$ cat src/rtl/bpr_frame_ctrl.sv
// ---------------------------------------------------------------------------
// bpr_frame_ctrl
// Frame controller in front of the bad-pixel-replacement border generator.
// After a run request it pulses the datapath reset, waits for a start of frame,
// then passes one frame straight through (zero latency) while checking the
// line length and SOF position. It regenerates tlast from its own pixel count.
// A framing error pulses err_pulse and resynchronises through the datapath reset.
//
// Handshake: a beat moves on an AXI-Stream port when tvalid and tready are both
// high at the rising clock edge. tvalid never depends on tready. tready may
// depend on tvalid and tuser.
//
// Parameters: IMG_RES_X (pixels/line), IMG_RES_Y (lines/frame),
//             DP_RST_CYCLES (datapath reset pulse length, 1..255)
// Ports:
//   axis_aclk, axis_areset        clock, synchronous active-high reset
//   enable                        run request (level)
//   s_axis_*                      sensor pixel stream in (tdata/tvalid/tready/tlast/tuser=SOF)
//   m_axis_*                      pixel stream out (tdata/tvalid/tready/tlast)
//   dp_rst                        datapath reset, active high
//   busy                          high whenever the FSM is not idle
//   frame_done, err_pulse         one-cycle event pulses
//   frame_cnt                     completed-frame counter (wraps)
//   err_cnt                       saturating error counter, only present when
//                                 BPR_FRAME_CTRL_ERR_CNT_EN is defined
// ---------------------------------------------------------------------------
module bpr_frame_ctrl #(
    parameter int IMG_RES_X     = 336,
    parameter int IMG_RES_Y     = 256,
    parameter int DP_RST_CYCLES = 4
) (
    input  logic        axis_aclk,
    input  logic        axis_areset,
    input  logic        enable,
    input  logic [15:0] s_axis_tdata,
    input  logic        s_axis_tvalid,
    output logic        s_axis_tready,
    input  logic        s_axis_tlast,
    input  logic        s_axis_tuser,
    output logic [15:0] m_axis_tdata,
    output logic        m_axis_tvalid,
    input  logic        m_axis_tready,
    output logic        m_axis_tlast,
    output logic        dp_rst,
    output logic        busy,
    output logic        frame_done,
    output logic        err_pulse,
    output logic [15:0] frame_cnt
`ifdef BPR_FRAME_CTRL_ERR_CNT_EN
    ,
    output logic [15:0] err_cnt
`endif
);

    localparam logic [15:0] X_LAST   = 16'(IMG_RES_X - 1);
    localparam logic [15:0] Y_LAST   = 16'(IMG_RES_Y - 1);
    localparam logic [7:0]  RST_LAST = 8'(DP_RST_CYCLES - 1);

    typedef enum logic [2:0] {
        ST_IDLE     = 3'd0,
        ST_DP_RST   = 3'd1,
        ST_WAIT_SOF = 3'd2,
        ST_PASS     = 3'd3,
        ST_DONE     = 3'd4
    } state_t;

    state_t      state_q, state_d;
    logic [15:0] x_cnt_q, x_cnt_d;
    logic [15:0] y_cnt_q, y_cnt_d;
    logic [15:0] frame_cnt_q, frame_cnt_d;
    logic [7:0]  rst_cnt_q, rst_cnt_d;
    logic        err_q, err_d;

    logic at_x_last, at_y_last, beat_ok, beat_err;

    always_comb begin
        at_x_last = (x_cnt_q == X_LAST);
        at_y_last = (y_cnt_q == Y_LAST);
        beat_ok   = s_axis_tvalid & m_axis_tready;
        // Short line, long line and mid-frame SOF fold into one error so a
        // beat with several faults still gives a single pulse.
        beat_err  = (s_axis_tlast & ~at_x_last)
                  | (at_x_last & ~s_axis_tlast)
                  | (s_axis_tuser & ((x_cnt_q != 16'd0) || (y_cnt_q != 16'd0)));

        state_d       = state_q;
        x_cnt_d       = x_cnt_q;
        y_cnt_d       = y_cnt_q;
        frame_cnt_d   = frame_cnt_q;
        rst_cnt_d     = rst_cnt_q;
        err_d         = 1'b0;
        s_axis_tready = 1'b0;
        m_axis_tdata  = 16'd0;
        m_axis_tvalid = 1'b0;
        m_axis_tlast  = 1'b0;
        dp_rst        = 1'b0;
        frame_done    = 1'b0;

        case (state_q)
            ST_IDLE: begin
                if (enable) begin
                    state_d   = ST_DP_RST;
                    rst_cnt_d = 8'd0;
                    x_cnt_d   = 16'd0;
                    y_cnt_d   = 16'd0;
                end
            end
            ST_DP_RST: begin
                dp_rst = 1'b1;
                if (rst_cnt_q == RST_LAST) state_d = ST_WAIT_SOF;
                else                       rst_cnt_d = rst_cnt_q + 8'd1;
            end
            ST_WAIT_SOF: begin
                // Junk beats are swallowed; the SOF beat is held for ST_PASS.
                s_axis_tready = ~s_axis_tuser;
                if (!enable) begin
                    state_d = ST_IDLE;
                end else if (s_axis_tvalid && s_axis_tuser) begin
                    state_d = ST_PASS;
                    x_cnt_d = 16'd0;
                    y_cnt_d = 16'd0;
                end
            end
            ST_PASS: begin
                m_axis_tdata  = s_axis_tdata;
                m_axis_tvalid = s_axis_tvalid;
                s_axis_tready = m_axis_tready;
                m_axis_tlast  = at_x_last;
                if (beat_ok) begin
                    if (beat_err) begin
                        err_d     = 1'b1;
                        state_d   = ST_DP_RST;
                        rst_cnt_d = 8'd0;
                        x_cnt_d   = 16'd0;
                        y_cnt_d   = 16'd0;
                    end else if (at_x_last) begin
                        x_cnt_d = 16'd0;
                        if (at_y_last) state_d = ST_DONE;
                        else           y_cnt_d = y_cnt_q + 16'd1;
                    end else begin
                        x_cnt_d = x_cnt_q + 16'd1;
                    end
                end
            end
            ST_DONE: begin
                frame_done  = 1'b1;
                frame_cnt_d = frame_cnt_q + 16'd1;
                state_d     = enable ? ST_WAIT_SOF : ST_IDLE;
            end
            default: state_d = ST_IDLE;
        endcase

        busy      = (state_q != ST_IDLE);
        err_pulse = err_q;
        frame_cnt = frame_cnt_q;

        // Outputs take their reset values immediately, not one edge later.
        if (axis_areset) begin
            s_axis_tready = 1'b0;
            m_axis_tdata  = 16'd0;
            m_axis_tvalid = 1'b0;
            m_axis_tlast  = 1'b0;
            dp_rst        = 1'b1;
            frame_done    = 1'b0;
            busy          = 1'b0;
            err_pulse     = 1'b0;
            frame_cnt     = 16'd0;
        end
    end

    always_ff @(posedge axis_aclk) begin
        if (axis_areset) begin
            state_q     <= ST_IDLE;
            x_cnt_q     <= 16'd0;
            y_cnt_q     <= 16'd0;
            frame_cnt_q <= 16'd0;
            rst_cnt_q   <= 8'd0;
            err_q       <= 1'b0;
        end else begin
            state_q     <= state_d;
            x_cnt_q     <= x_cnt_d;
            y_cnt_q     <= y_cnt_d;
            frame_cnt_q <= frame_cnt_d;
            rst_cnt_q   <= rst_cnt_d;
            err_q       <= err_d;
        end
    end

`ifdef BPR_FRAME_CTRL_ERR_CNT_EN
    logic        enable_q;
    logic [15:0] err_cnt_q;

    // A fresh run request (rising enable) starts the error count over.
    always_ff @(posedge axis_aclk) begin
        if (axis_areset) begin
            enable_q  <= 1'b0;
            err_cnt_q <= 16'd0;
        end else begin
            enable_q <= enable;
            if (enable && !enable_q)
                err_cnt_q <= 16'd0;
            else if (err_q && (err_cnt_q != 16'hFFFF))
                err_cnt_q <= err_cnt_q + 16'd1;
        end
    end

    assign err_cnt = axis_areset ? 16'd0 : err_cnt_q;
`else
    // No error counter in this build.
`endif

endmodule

$ cat config.mk
export PLATFORM = ihp-sg13g2
export DESIGN_NAME = bpr_frame_ctrl
export DESIGN_NICKNAME = d
export VERILOG_FILES = /design/src/rtl/bpr_frame_ctrl.sv
export SDC_FILE = /design/constraint.sdc
export NUM_CORES = 1
export LEC_CHECK = 0
export BUFFER_PORTS_ARGS = -buffer_cell sg13g2_buf_2
export CAP_MARGIN = 30
export CORE_MARGIN = 25
export CORE_UTILIZATION = 54
export DETAILED_ROUTE_END_ITERATION = 16
export PLACE_DENSITY = 0.75
export SLEW_MARGIN = 20
export SYNTH_ARGS = -nofsm -noshare
export SYNTH_HDL_FRONTEND = slang
export SYNTH_SLANG_ARGS = --single-unit
export TNS_END_PERCENT = 100
$ cat constraint.sdc
create_clock -name axis_aclk -period 3.53 [get_ports axis_aclk]
set_input_delay 0.1765 -clock axis_aclk [delete_from_list [all_inputs] [get_ports axis_aclk]]
set_output_delay 0.1765 -clock axis_aclk [all_outputs]
set_load 0.01 [all_outputs]
# Word-level counts from Yosys, hierarchy flattened
# Cells that the tools add are included.
dict set report totals {
  reg_bits 60
  inputBits 23
  output_inout_bits 39
  word_cells 95
}
dict set report op_classes {
  add_sub_neg 4
  n_eq_ne 18
  mux 43
  bitwise_logic 11
  reduce_logical 13
}
# op n
set op_table {}
lappend op_table {{16-bit 2-to-1 mux} 13}
lappend op_table {{16-bit one-hot mux with 3 select lines} 2}
lappend op_table {{16-bit by 1-bit adder with 16-bit output, second input constant} 3}
lappend op_table {{8-bit 2-to-1 mux} 4}
lappend op_table {{16-bit nonzero test} 2}
lappend op_table {{3-bit 2-to-1 mux} 8}
lappend op_table {{8-bit one-hot mux with 3 select lines} 1}
lappend op_table {{16-bit by 8-bit equality test with 1-bit output, second input constant} 1}
lappend op_table {{16-bit by 9-bit equality test with 1-bit output, second input constant} 1}
lappend op_table {{3-bit one-hot mux with 5 select lines} 1}
lappend op_table {{2-bit inequality test, second input constant} 7}
lappend op_table {{1-bit 2-to-1 mux} 12}
lappend op_table {{3-bit inequality test, second input constant} 4}
lappend op_table {{5-bit AND reduction} 2}
lappend op_table {{3-bit nonzero test} 3}
lappend op_table {{8-bit by 1-bit adder with 8-bit output, second input constant} 1}
lappend op_table {{8-bit by 2-bit equality test with 1-bit output, second input constant} 1}
lappend op_table {{7-bit AND reduction} 1}
lappend op_table {{3-bit by 2-bit equality test with 1-bit output, second input constant} 2}
lappend op_table {{6-bit AND reduction} 1}
lappend op_table {{1-bit NOT} 5}
lappend op_table {{1-bit bitwise AND} 4}
lappend op_table {{3-bit by 1-bit equality test with 1-bit output, second input constant} 1}
lappend op_table {{3-bit equality test, second input constant} 1}
lappend op_table {{7 further kinds} 8}

# Depth between registers and ports, before layout
# Gate-level depths: netlist of the first run.
dict set report depth {
  depth_word 8
  ltp_mapped 10
}

# Worst setup path after synthesis of the first run
# No wires, ideal clock.
dict set report synth_timing {
  path_type {register -> register}
  from {register x_cnt_q[14]}
  to {register rst_cnt_q[6]}
  setup_time_ns 0.126
  t_arrival_ns 1.422
  required_time_ns 3.404
  path_slack_ns 1.982
  path_stages_with_launch 10
  synth_period_minus_slack_ns 1.548
  cell_sequence {dfrbpq_1 -> nor4_1 -> nand3_1 -> or4_1 -> a221oi_1 -> buf_8 -> or2_2 -> buf_8 -> o21ai_1 -> a21oi_1}
}
dict set report synth_between {
  elab_chain_len 7
  word_cells_on_any_way 11
  cone_classes {eq/ne (2); bitwise (6); reduce/logical (3)}
}
# element line_no
set synth_rtl {}
lappend synth_rtl {{start, declared} 68} ;# logic [15:0] x_cnt_q, x_cnt_d;
lappend synth_rtl {{start signal, assigned} 181} ;# x_cnt_q <= x_cnt_d;
lappend synth_rtl {{16-bit by 9-bit equality test with 1-bit output} 77} ;# at_x_last = (x_cnt_q == X_LAST);
lappend synth_rtl {{1-bit NOT} 82} ;# beat_err = (s_axis_tlast & ~at_x_last)
lappend synth_rtl {{1-bit bitwise AND} 82}
lappend synth_rtl {{1-bit OR} 83} ;# | (at_x_last & ~s_axis_tlast)
lappend synth_rtl {{1-bit OR *} 84} ;# | (s_axis_tuser & ((x_cnt_q != 16'd0) || (y_cnt_q != 16'd0)));
lappend synth_rtl {{2-bit inequality test (no source line) *} -}
lappend synth_rtl {{5-bit AND reduction (no source line) *} -}
lappend synth_rtl {{end signal, assigned} 184} ;# rst_cnt_q <= rst_cnt_d;
lappend synth_rtl {{end, declared} 71} ;# logic [7:0] rst_cnt_q, rst_cnt_d;
# Every way passes the cells marked *; elsewhere a longest branch is shown, timed or not.
# A chain may end at the register's enable or synchronous reset.

# Worst setup path in the final report of the first run
dict set report layout_timing {
  from {register x_cnt_q[4]}
  to {register y_cnt_q[14]}
}
dict set report layout_between {
  elab_chain_len 8
  word_cells_on_any_way 15
  cone_classes {eq/ne (3); mux (3); bitwise (6); reduce/logical (3)}
}
# element line_no
set layout_rtl {}
lappend layout_rtl {{16-bit by 9-bit equality test with 1-bit output} 77}
lappend layout_rtl {{1-bit NOT} 82}
lappend layout_rtl {{1-bit bitwise AND} 82}
lappend layout_rtl {{1-bit OR} 83}
lappend layout_rtl {{1-bit OR} 84}
lappend layout_rtl {{16-bit 2-to-1 mux} 130} ;# if (beat_err) begin
lappend layout_rtl {{16-bit 2-to-1 mux} 129} ;# if (beat_ok) begin
lappend layout_rtl {{16-bit one-hot mux with 3 select lines} 99} ;# case (state_q)
lappend layout_rtl {{end signal, assigned} 182} ;# y_cnt_q <= y_cnt_d;
lappend layout_rtl {{end, declared} 69} ;# logic [15:0] y_cnt_q, y_cnt_d;
# Parallel ways exist; a longest one is shown, timed or not. The select of a mux whose other input is x is not followed.

==> results of run 1 <==
[cells in the mapped netlist, drive strengths merged]
cell type / n
dfrbpq: 60
nor3: 8
or3: 6
nor4: 12
or2: 3
or4: 5
a22oi: 3
buf: 28
nor2: 61
and3: 6
nand4: 15
tiehi: 1
xor2: 17
and2: 27
a221oi: 3
and4: 4
o21ai: 21
nand2b: 5
xnor2: 14
inv: 19
nor2b: 13
a21o: 3
nand2: 29
a21oi: 43
nand3b: 8
nand3: 24
[power breakdown]
part           switching [W]  internal, W  total [W]
clock network       0.000196     0.000344   0.000541
logic              0.0000424    0.0000198  0.0000622
registers         0.00000255     0.000923   0.000926
[sequential cells by signal (all words and copies together), names as in the netlist]
register and cells:
err_q 1, state_q 3, frame_cnt_q 16, rst_cnt_q 8
y_cnt_q 16, x_cnt_q 16
[final cells by class]
class	instances	area, µm²
Clock inverter	4	21.8
Fill cell	607	3750
Clock buffer	17	392
Inverter	19	103
Sequential cell	60	2940
Tie cell	60	435
Multi-Input combinational cell	330	3240
Timing Repair Buffer	82	706
[cells in the final DEF, fill, tap and decap left out, types with 14 or more instances in the layout]
cell	netlist	final
nand3_1	24	24
buf_8	4	16
dfrbpq_1	60	60
nor2_1	60	60
tiehi	1	60
nand4_1	15	15
xor2_1	17	17
xnor2_1	14	14
and2_1	27	27
o21ai_1	21	21
nand2_1	29	29
buf_2	5	61
inv_1	19	23
a21oi_1	42	42
buf_1	19	21
[final timing paths]
kind	cells past startpoint	slack, ps	startpoint	to
max reg2reg	9	1450	x_cnt_q[4]$_SDFFE_PP0P_	y_cnt_q[14]$_SDFFE_PP0P_
max	9	1450	x_cnt_q[4]$_SDFFE_PP0P_	y_cnt_q[14]$_SDFFE_PP0P_
min reg2reg	2	320	rst_cnt_q[4]$_SDFFE_PP0P_	rst_cnt_q[4]$_SDFFE_PP0P_
min	2	30	m_axis_tready	err_q$_SDFF_PP0_
[per-stage QoR]
stage                     utilization  worst slack (ps)  total power (W)  cell area (µm²)  hold slack (ps)
after global placement          0.641              1570         0.000995             7420              297
after global routing            0.676              1220          0.00158             7830             1.68
after CTS                       0.676              1470          0.00154             7830             14.3
final                           0.676              1450          0.00153             7830             25.3
after floorplan                     -              1980         0.000978             6990              267
after detailed placement        0.641              1480         0.000995             7420              307
[cell families after synthesis]
group	after synthesis
flip-flops	60
buffers and inverters	47
AND/OR/NAND/NOR	226
AO/OA/AOI/OAI	73
XOR/XNOR	31
other	1
[routing by layer]
metal   GRT usage  vias up  routed length, µm
Metal4          0        0                316
Metal5          0        -                  0
Metal3     0.0934       66               4750
Metal2      0.191     1502               7420
Metal1          -     1745                  -
==> run summary, run 1 <==
The flow ran to the end, but the final reports show violations. The final reports fail on max-fanout violations. The detailed-route vias per instance is 5.79.

The setup fix buffers added after clock tree synthesis is 0. The final critical-path share of the clock period is 0.589. Data on the critical path is required at its endpoint by between 3000 and 4000 ps. The most frequent cell on the critical path is buf_1. The detailed-placement wirelength estimate came out at a little under 10 mm.

The root buffer cell is buf_4. The clock-pin transition on the worst setup and hold timing paths came out at approximately 30 ps. The worst setup path is launched from a flop.

The tap cell count is 0. The clock sink count is 60. The final sum of negative setup slack came out at 0 ps. The total number of vias came out at between 3000 and 4000. The number of cells after detailed placement is approximately 550.

The critical path is of the reg2reg type. In this run the tool buffered the top-level ports with 61 buffer cells. The cell row count came out at 28.

Hold repair after CTS inserted 0 buffers. The clock buffer count from CTS is 17. The count of instances resized after the clock tree is built came out at 0. STA classifies the critical path endpoint as a flop. The synthesized cell area came out at roughly 6600 µm². The mean area per synthesized cell is approximately 15 µm². Counting along the longest clock path gives a buffer depth of 2. The DRC violation count after routing came out at 0. The number of nets with antenna violations after routing is 0. After detailed routing, the total wire length is between 10 and 15 mm. The antenna diode instance count came out at 0.

The final critical-path required period is between 2000 and 2500 ps. For this run, the total global-route usage over all layers was measured as 0.0683. After synthesis, the cell types taking the most area are dfrbpq_1 45%, nor2_1 6.6%, a21oi_1 5.8%, xor2_1 3.8%, and2_1 3.7%. The number of optimization iterations in the first detailed-route pass came out at 4. The floorplan step set the die height to approximately 160 µm. Setup repair after global routing left no endpoint under its margin. The number of max-fanout violations in the final report is 1.

The detailed-route wire length per cell came out at between 20 and 25 µm. The number of failing setup endpoints in the final timing report is 0. The total grt overflow is 0.

The count of pins over their slew limit came out at 0. For this design the static power due to leakage is 267 nW. Traced cell by cell, the critical path runs through nor4_1 -> nand3_1 -> or4_1 -> a221oi_1 -> buf_1 -> buf_1 -> a21oi_1 -> xnor2_1 -> nor2_1. The number of hold violations in the final report is 0. The number of H-tree levels is 4. Of all nets on the critical path, the largest fanout is 8. The core outline area is around 12000 µm².

The number of global-route vias before repair came out at 3300. The largest individual stage delay along the critical path comes from the cell a221oi_1. The share of the synthesized area in the top cell type came out at 0.448. The number of maximum-capacitance constraint violations came out at 0.

Of the post-synthesis cell area, the part taken by muxes is 0. The count of nets after finishing is slightly below 600. The final worst clock skew is between 2 and 3 ps. The number of buffers and inverters on the critical path is 2. The first global-routing pass estimated about 20 mm of wire. Of the cells placed in the final design, the portion with a size suffix greater than 1 is 0.145. Entering global routing, the biggest net connects 17 pins. The initial cell density of the core came out at 0.567.

Derived from the worst setup path, the maximum achievable clock frequency is 481 MHz. The CTS tree is built. The horizontal die dimension is ~160 µm. The number of warning messages in the yosys log came out at 1.

Of the total synthesized cell area, the portion taken by AND, OR, NAND and NOR gates is 0.318. After technology mapping, the gate count stands at between 400 and 500. The dominant combinational cell family by area after synthesis is simple AND/OR/NAND/NOR gates.

The count of non-filler cells in the finished layout is roughly 570. The power density over the cells came out at a little under 200 nW/µm². Compared with the post-synthesis result, the final layout area differs by 19.4%. At the later pin of the worst-skew pair, clock insertion delay measures ~330 ps.

The count of cell types in the netlist is 32. The first routing iteration left ~220 violations. The slew of the pin with the lowest slew margin is ~350 ps. On the critical path the largest part of the delay comes from simple AND/OR/NAND/NOR gates. The final estimated routing congestion in global placement came out at between 0.5 and 0.6. The most area-hungry cell type in the Yosys netlist is dfrbpq_1. The overall die area came out at about 26000 µm². The number of ports placed on the die boundary came out at 62.

The fraction of synthesized cell area in xor and xnor cells is 0.0686. For the worst setup path, the data arrival time is between 2000 and 2500 ps. The largest stage delay on the critical path came out at 350 ps. The worst vdd rail ir drop is slightly above 0.002 V. The register area share after synthesis is 0.448. The initial antenna violation count came out at 0. Counting flops and latches in the post-synthesis netlist gives 60. The worst pin sits at a relative slew slack of 0.859. The post-synthesis compound-gate area fraction is 0.107. The path class of the tightest hold or removal check is in2reg.
No activity file was read; power rests on OpenSTA's default activity.
==> inputs of run 2 (changes only) <==
ABC_AREA = 1   (was default)
clock period = 2.2 ns   (was 3.53 ns; I/O delays follow)
==> run 2 against run 1 <==
Compared with the run above: sequential power rose by 73%; the flow still finishes with violations (max-fanout violations); global-route usage rose by 0.064 points; largest power group unchanged; total power is 96% higher; largest cell class unchanged; highest routed layer unchanged.
==> run summary, run 2 <==
The run finished, with violations left. The final reports fail on max-fanout violations. The worst setup path is captured at a flop. The starting DRC count in detailed routing came out at 253 (+17%).

The number of buffers and inverters on the critical path is 3 (+1). The clock sink count is 60 (unchanged). The final critical-path required period is 1840 ps (-238 ps). The register area share after synthesis came out at 0.455 (+0.00706).

The synthesized cell area was 6460 µm² (-1.5%). The number of failing setup endpoints in the final timing report is 0 (unchanged). The number of maximum-capacitance constraint violations came out at 0 (unchanged). The data arrival time of the worst path came out at 2040 ps (-240 ps). The number of cells after detailed placement came out at 596 (+8.2%). The total grt overflow was 0 (unchanged). The number of warning messages in the yosys log came to 1 (unchanged). The critical register-to-register path startpoint is x_cnt_q[8]$_SDFFE_PP0P_. In this run the critical register-to-register path is captured at y_cnt_q[9]$_SDFFE_PP0P_. The number of input and output port buffers inserted came out at 61 (unchanged).

TritonCTS built the clock tree. The hold path depth came out at 4 (+2). The most common cell in the synthesized netlist is nor2_1.

The count of pins over their slew limit came out at 0 (unchanged). The global routing usage summed across all routing layers came out at 0.0690 (+0.000637). The detailed-route vias per instance came to 5.47 (-5.5%). The core utilization of the finished layout came out at 0.686 (+0.00930). The maximum buffer depth of the clock tree came out at 2 (unchanged). The clock buffer count from CTS came out at 17 (unchanged).

In the layout the commonest cells are 73 x nor2_1, 61 x inv_1, 61 x buf_2. The largest net degree at the start of global routing is 17 (unchanged). After synthesis, the cell types taking the most area are dfrbpq_1 45%, nor2_1 8.2%, nand2_1 6.1%, nor3_1 4.9%, inv_1 4.8%. The total wire length after detailed routing is 12.4 mm (-0.64%).

The peak clock frequency supported by timing was 543 MHz (+13%). The fraction of layout cells with a size suffix above 1 is 0.153 (+0.00837). The mean area per synthesized cell is 13.7 µm² (-8.6%).

CTS placed an instance of buf_4 at the clock tree root. The smallest setup slack after layout came out at 359 ps (-1090 ps). The vertical die dimension is 159 µm (-0.53%).

The critical path goes through inv_1 -> nor4_1 -> nand3_1 -> xor2_1 -> nand3_1 -> buf_1 -> inv_1 -> nand4_1 -> a21oi_1. The kind of cell with the highest combined delay along the critical path is simple AND/OR/NAND/NOR gates. The count of nets after finishing came out at 640 (+7.9%). The worst relative slew slack is 0.895 (+0.0365). The final estimated routing congestion in global placement came to 0.513 (-6.7%).

The flip-flop and latch count after synthesis is 60 (unchanged). The detailed-route wire length per cell came out at 20.0 µm (-8.2%). The number of nets with antenna violations after routing is 0 (unchanged).

The overall die area is 25400 µm² (-1.1%). The area growth from synthesis to layout came out at 21.8%. Among all stages on the critical path, the largest delay is contributed by nand3_1. The worst reg-to-reg setup slack is 360 ps (-1090 ps). The number of optimization iterations in the first detailed-route pass is 4 (unchanged).

The depth of the worst register-to-register path came out at 9 (unchanged). In the final layout, the registers with the most flip-flops are frame_cnt_q x16, x_cnt_q x16, y_cnt_q x16. The fill cell instance count of the final layout came out at 599 (-1.3%). The critical path is of the reg2reg type. The count of instances resized after the clock tree is built is 0 (unchanged). The number of H-tree levels is 4 (unchanged).

The initial antenna violation count came out at 0 (unchanged). The commonest non-fill, non-tap cell in the layout is nor2_1. The final critical-path share of the clock period came out at 0.837 (+0.248). The instance area at placement came to 7420 µm² (about the same). The post-synthesis cell count came to 472 (+7.8%).

The share of the synthesized area in the top cell type is 0.455 (+0.00706). The final standard cell area without fillers was 7870 µm² (+0.49%). The initial cell density of the core came out at 0.563 (-0.00384). The slew of the pin with the lowest slew margin came out at 262 ps (-91.5 ps). The critical path data required time is 2400 ps (-1330 ps).

By count the netlist is led by 73 x nor2_1, 60 x dfrbpq_1, 57 x inv_1. The core outline area was 11500 µm² (-0.88%). The largest total area in the synthesized netlist belongs to dfrbpq_1. The number of ports placed on the die boundary came to 62 (unchanged). The clock-pin transition on the worst setup and hold timing paths came out at 30 ps (about the same).

The count of cell types in the netlist came out at 29 (-9.4%). The total number of vias came to 3387 (+2.2%). The largest stage delay on the critical path came to 230 ps (-120 ps). The number of hold violations in the final report came out at 0 (unchanged). The DRC violation count after routing was 0 (unchanged). Setup repair after global routing left no endpoint under its margin. The later-pin clock latency in the skew report is 330 ps (about the same). The end point of the worst hold path is frame_cnt_q[0]$_SDFFE_PP0P_. The cell row count is 28 (unchanged).

The top fanout value on the critical path is 8 (unchanged). The detailed-placement wirelength estimate is 9.95 mm (+1.0%). The antenna diode instance count is 0 (unchanged). In the synthesized netlist the dominant register cell turns out to be dfrbpq_1. The tap cell count came out at 0 (unchanged). The horizontal die dimension is 159 µm (-0.53%).

The pre-CTS setup slack is 349 ps (-1130 ps). The number of global-route vias before repair is 3509 (+6.3%). The worst vdd rail ir drop came out at 0.00421 V (+100%). The count of non-filler cells in the finished layout is 619 (+8.2%).

The total leakage power came out at 257 nW (-3.7%). STA classifies the critical path startpoint as a flop. The number of max-fanout violations in the final report came to 1 (unchanged). The final worst clock skew came out at 4.58 ps (+1.70 ps).

The final sum of negative setup slack was 0 ps (unchanged). The worst hold path begins at axis_areset. The path class of the tightest hold or removal check is in2reg.

The power density over the cells was 381 nW/µm² (+95%). The global-route wire length before repair came out at 20.6 mm (+0.91%).
==> run 2: changes by cell type in the layout (fill, tap and decap cells not counted), moves of 6 or more <==
cell / change
inv_1: +38
nor3_1: +27
nand2_1: +25
and2_1: -24
nor2b_1: +19
xor2_1: -15
nor2_1: +13
a21oi_1: -12
o21ai_1: -11
nand3_1: +10
nand3b_1: -8
nor4_1: -6
or3_1: -6
==> run 2: worst max path at each step <==
stage / startpoint / to / slack [ps] / cells after the start
floorplan: state_q[1]$_SDFFE_PP0P_ / frame_cnt_q[15]$_SDFFE_PP0P_ / 760 / 9
global placement: x_cnt_q[11]$_SDFFE_PP0P_ / y_cnt_q[9]$_SDFFE_PP0P_ / 350 / 10
global route: x_cnt_q[11]$_SDFFE_PP0P_ / y_cnt_q[11]$_SDFFE_PP0P_ / 150 / 11
CTS: x_cnt_q[11]$_SDFFE_PP0P_ / y_cnt_q[9]$_SDFFE_PP0P_ / 350 / 10
finish: x_cnt_q[8]$_SDFFE_PP0P_ / y_cnt_q[9]$_SDFFE_PP0P_ / 360 / 9
detailed placement: x_cnt_q[11]$_SDFFE_PP0P_ / y_cnt_q[9]$_SDFFE_PP0P_ / 350 / 10
==> run 2: layer usage <==
layer / GRT usage / wire length, µm
Metal2: 0.177 / 6650
Metal5: 0 / 0
Metal3: 0.106 / 5350
Metal4: 0.000525 / 407
==> run 2: timing repair <==
| item | 4_1_cts | 5_1_grt |
|---|---|---|
| hold buffers | 2 | 0 |
| setup buffers | 0 | 0 |
| endpoints found under the hold margin | 1 | 0 |
==> run 2: final cells by class <==
class,count,area (µm²),area share
Tie cell,60,435,0.0553
Inverter,59,332,0.0422
Clock inverter,4,21.8,0.00277
Multi-Input combinational cell,335,3010,0.383
Clock buffer,17,392,0.0498
Sequential cell,60,2940,0.373
Timing Repair Buffer,84,738,0.0938
==> run 2: logic make-up (layout without fill, tap and decap cells) <==
group,count (synthesis),count (layout),share of synthesized area
compound gates,51,51,0.0763
xor+xnor,11,11,0.0247
buf+inv,76,164,0.0778
flops,60,60,0.455
other cells,1,60,0.00112
simple gates,273,273,0.365
==> run 2: report_power, final <==
part           total, W  switching (W)  internal (W)
Clock          0.000866       0.000313      0.000552
Sequential      0.00160      0.0000359       0.00156
Combinational  0.000531       0.000364      0.000167
Total           0.00300       0.000713       0.00228
==> run 2: per-stage QoR <==
step / total power (W) / hold slack, ps
6_report: 0.00300 / 72.1
5_1_grt: 0.00315 / 87.2
4_1_cts: 0.00301 / 57.6
3_5_place_dp: 0.00214 / 287
3_3_place_gp: 0.00213 / 289
2_1_floorplan: 0.00201 / 196
==> run 2: worst reg2reg max path, delay by kind of cell, from the launching register on <==
kind / cells / stage delay (ps)
flip-flops: 1 / 180
AO/OA/AOI/OAI: 1 / 100
XOR/XNOR: 1 / 190
buffers and inverters: 3 / 510
AND/OR/NAND/NOR: 4 / 730
==> inputs of run 3 (changes only) <==
CORE_UTILIZATION = 52   (was 54)
clock period = 1.64 ns   (was 2.2 ns; I/O delays follow)
==> run 3 against run 2 <==
Compared with the run above: the flow still finishes with violations (max-fanout violations); non-clock buffer count rose by 32; first-iteration DRC count rose by 4.7%; utilization decreased by 0.83 points; global-route usage hardly changed; largest cell class unchanged; via count is 5.0% higher; sequential cell count did not move; combinational power increased by 65%; routed wire length increased by 5.1%; register-to-register slack lost 240 ps; fmax rose by 21%; clock power grew 34%; highest routed layer unchanged; worst hold slack got worse by 22 ps.
==> run summary, run 3 (synthesized netlist as in run 2, its figures left out) <==
The library cell used most frequently in the layout, excluding fill and tap cells, is nor2_1. The antenna diode instance count is 0 (unchanged). The clock-pin transition on the worst setup and hold timing paths came out at 30 ps (about the same).

The fraction of layout cells with a size suffix above 1 is 0.186 (+0.0324). The number of failing setup endpoints in the final timing report was 0 (unchanged). The detailed-route vias per instance came out at 5.46 (-0.20%).

The pre-CTS setup slack is -67.4 ps (-417 ps). The largest registers in the layout are frame_cnt_q x16, x_cnt_q x16, y_cnt_q x16. The number of nets with antenna violations after routing came to 0 (unchanged). The number of input and output port buffers inserted is 61 (unchanged). The DRC violation count after routing is 0 (unchanged). The clock sink count is 60 (unchanged).

The number of maximum-capacitance constraint violations came out at 0 (unchanged). The final estimated routing congestion in global placement is 0.516 (+0.62%). The total wire length after detailed routing is 13.0 mm (+5.1%). The count of pins over their slew limit came out at 0 (unchanged). The total Metal3 wirelength after detailed routing was 5.29 mm (-1.1%). The slew of the pin with the lowest slew margin is 255 ps (-7.48 ps). The global-route wire length before repair came to 20.5 mm (-0.56%). The data arrival time of the worst path came out at 1710 ps (-330 ps). The number of max-fanout violations in the final report came out at 1 (unchanged). The total area of multi-input combinational cells is 3090 µm² (+2.7%).

The final reports fail on max-fanout violations. The tap cell count came to 0 (unchanged). The top fanout value on the critical path came out at 7 (-1). The maximum buffer depth of the clock tree is 2 (unchanged).

The type of the worst setup path is reg2reg. The horizontal die dimension is 161 µm (+1.3%). The overall die area is 26100 µm² (+2.6%). The flow ran to the end, but the final reports show violations. The area growth from synthesis to layout is 27.4%. The detailed-route wire length per cell is 20.0 µm (about the same).

In the layout the commonest cells are 69 x nor2_1, 64 x buf_2, 60 x tiehi. The fill cell instance count of the final layout is 625 (+4.3%). The worst vdd rail ir drop came out at 0.00349 V (-17%).

The final critical-path required period came out at 1520 ps (-324 ps). The count of nets after finishing was 672 (+5.0%). The largest net degree at the start of global routing is 17 (unchanged). The number of ports placed on the die boundary came out at 62 (unchanged). The starting DRC count in detailed routing is 265 (+4.7%). The peak clock frequency supported by timing came out at 659 MHz (+21%).

The power density over the cells was 509 nW/µm² (+34%). The detailed-placement wirelength estimate came to 10.0 mm (+1.0%). The cell row count is 29 (+3.6%). The number of H-tree levels was 4 (unchanged). The post-route worst hold slack came out at 50.4 ps (-21.7 ps).

The CTS tree is built. The root buffer cell chosen for the clock tree is buf_4. The total number of vias is 3555 (+5.0%). The critical path data required time was 1830 ps (-570 ps). The later-pin clock latency in the skew report came out at 330 ps (about the same). The worst relative slew slack is 0.898 (+0.00298). The Metal4 wire length was 522 µm (+28%). The combined flip-flop and latch cell area came out at 2940 µm² (about the same). The number of optimization iterations in the first detailed-route pass was 4 (unchanged). The total routed wire length on the Metal2 layer is 7.23 mm (+8.7%). The number of hold violations in the final report is 0 (unchanged). The total power of the final layout came out at 0.00419 W (+40%). The total grt overflow is 0 (unchanged).

The global routing usage summed across all routing layers is 0.0685 (-0.000499). The number of global-route vias before repair came out at 3429 (-2.3%). The worst setup path is launched from a flop.

The clock buffer count from CTS came to 17 (unchanged). The initial cell density of the core came out at 0.532 (-0.0312). The smallest setup slack after layout is 122 ps (-236 ps). STA classifies the critical path endpoint as a flop. The vertical die dimension came out at 161 µm (+1.3%). The total leakage power is 284 nW (+10%). The final worst clock skew was 4.07 ps (-0.510 ps). The initial antenna violation count came to 0 (unchanged). The class of the tightest hold or removal check is in2reg. The core outline area came to 12200 µm² (+5.9%). The final critical-path share of the clock period came out at 0.925 (+0.0885).
==> run 3: cell types whose count changed in the layout (fill, tap and decap cells not counted), sizes merged <==
| cell | delta |
|---|---|
| buf | +32 |
==> run 3: through the flow <==
| step | setup TNS (ps) | utilization | cells | area [µm²] |
|---|---|---|---|---|
| floorplan | 0 | - | 531 | 6890 |
| global placement | 0 | 0.623 | 616 | 7580 |
| detailed placement | -305 | 0.623 | 616 | 7580 |
| CTS | 0 | 0.661 | 639 | 8030 |
| global route | -259 | 0.677 | 651 | 8230 |
| finish | 0 | 0.677 | 651 | 8230 |
==> run 3: worst max-delay path, stage by stage (launching register included) <==
cell	delay, ps
dfrbpq_1	240
inv_1	80
nor3_2	60
a22oi_1	140
nand2_2	100
nor2_2	150
buf_1	190
inv_1	130
nor2_2	100
a22oi_1	70
nor3_1	100
==> run 3: metal layers <==
| metal | share of wire | global-route usage |
|---|---|---|
| Metal4 | 0.040 | 0.00121 |
| Metal3 | 0.41 | 0.102 |
| Metal2 | 0.55 | 0.179 |
| Metal5 | 0 | 0 |
==> run 3: repair_timing <==
| item | 4_1_cts | 5_1_grt |
|---|---|---|
| gates resized for setup | 3 | 22 |
| hold buffers | 2 | 0 |
| pin swaps | 1 | 13 |
| setup endpoints to repair | 21 | 61 |
| hold endpoints to repair | 1 | 0 |
| setup buffers | 0 | 14 |
==> run 3: worst paths after layout <==
path / startpoint / end / slack, ps / cells after the start
worst min-delay path: axis_areset / frame_cnt_q[1]$_SDFFE_PP0P_ / 50 / 3
worst max register to register: state_q[1]$_SDFFE_PP0P_ / x_cnt_q[1]$_SDFFE_PP0P_ / 120 / 10
worst min register to register: frame_cnt_q[12]$_SDFFE_PP0P_ / frame_cnt_q[12]$_SDFFE_PP0P_ / 310 / 2
worst max-delay path: state_q[1]$_SDFFE_PP0P_ / x_cnt_q[1]$_SDFFE_PP0P_ / 120 / 10
==> run 3: area by class of cell <==
cell class                 count  share of cell area
multi-input combinational    335               0.376
tie                           60              0.0529
timing repair buffer         116               0.123
sequential                    60               0.357
clock buffer                  17              0.0476
clock inverter                 4             0.00264
inverter                      59              0.0408
==> run 3: where the power goes <==
group	internal (W)	switching (W)	total, W
Combinational	0.000319	0.000556	0.000874
Clock	0.000741	0.000419	0.00116
Sequential	0.00210	0.0000545	0.00215
Total	0.00316	0.00103	0.00419
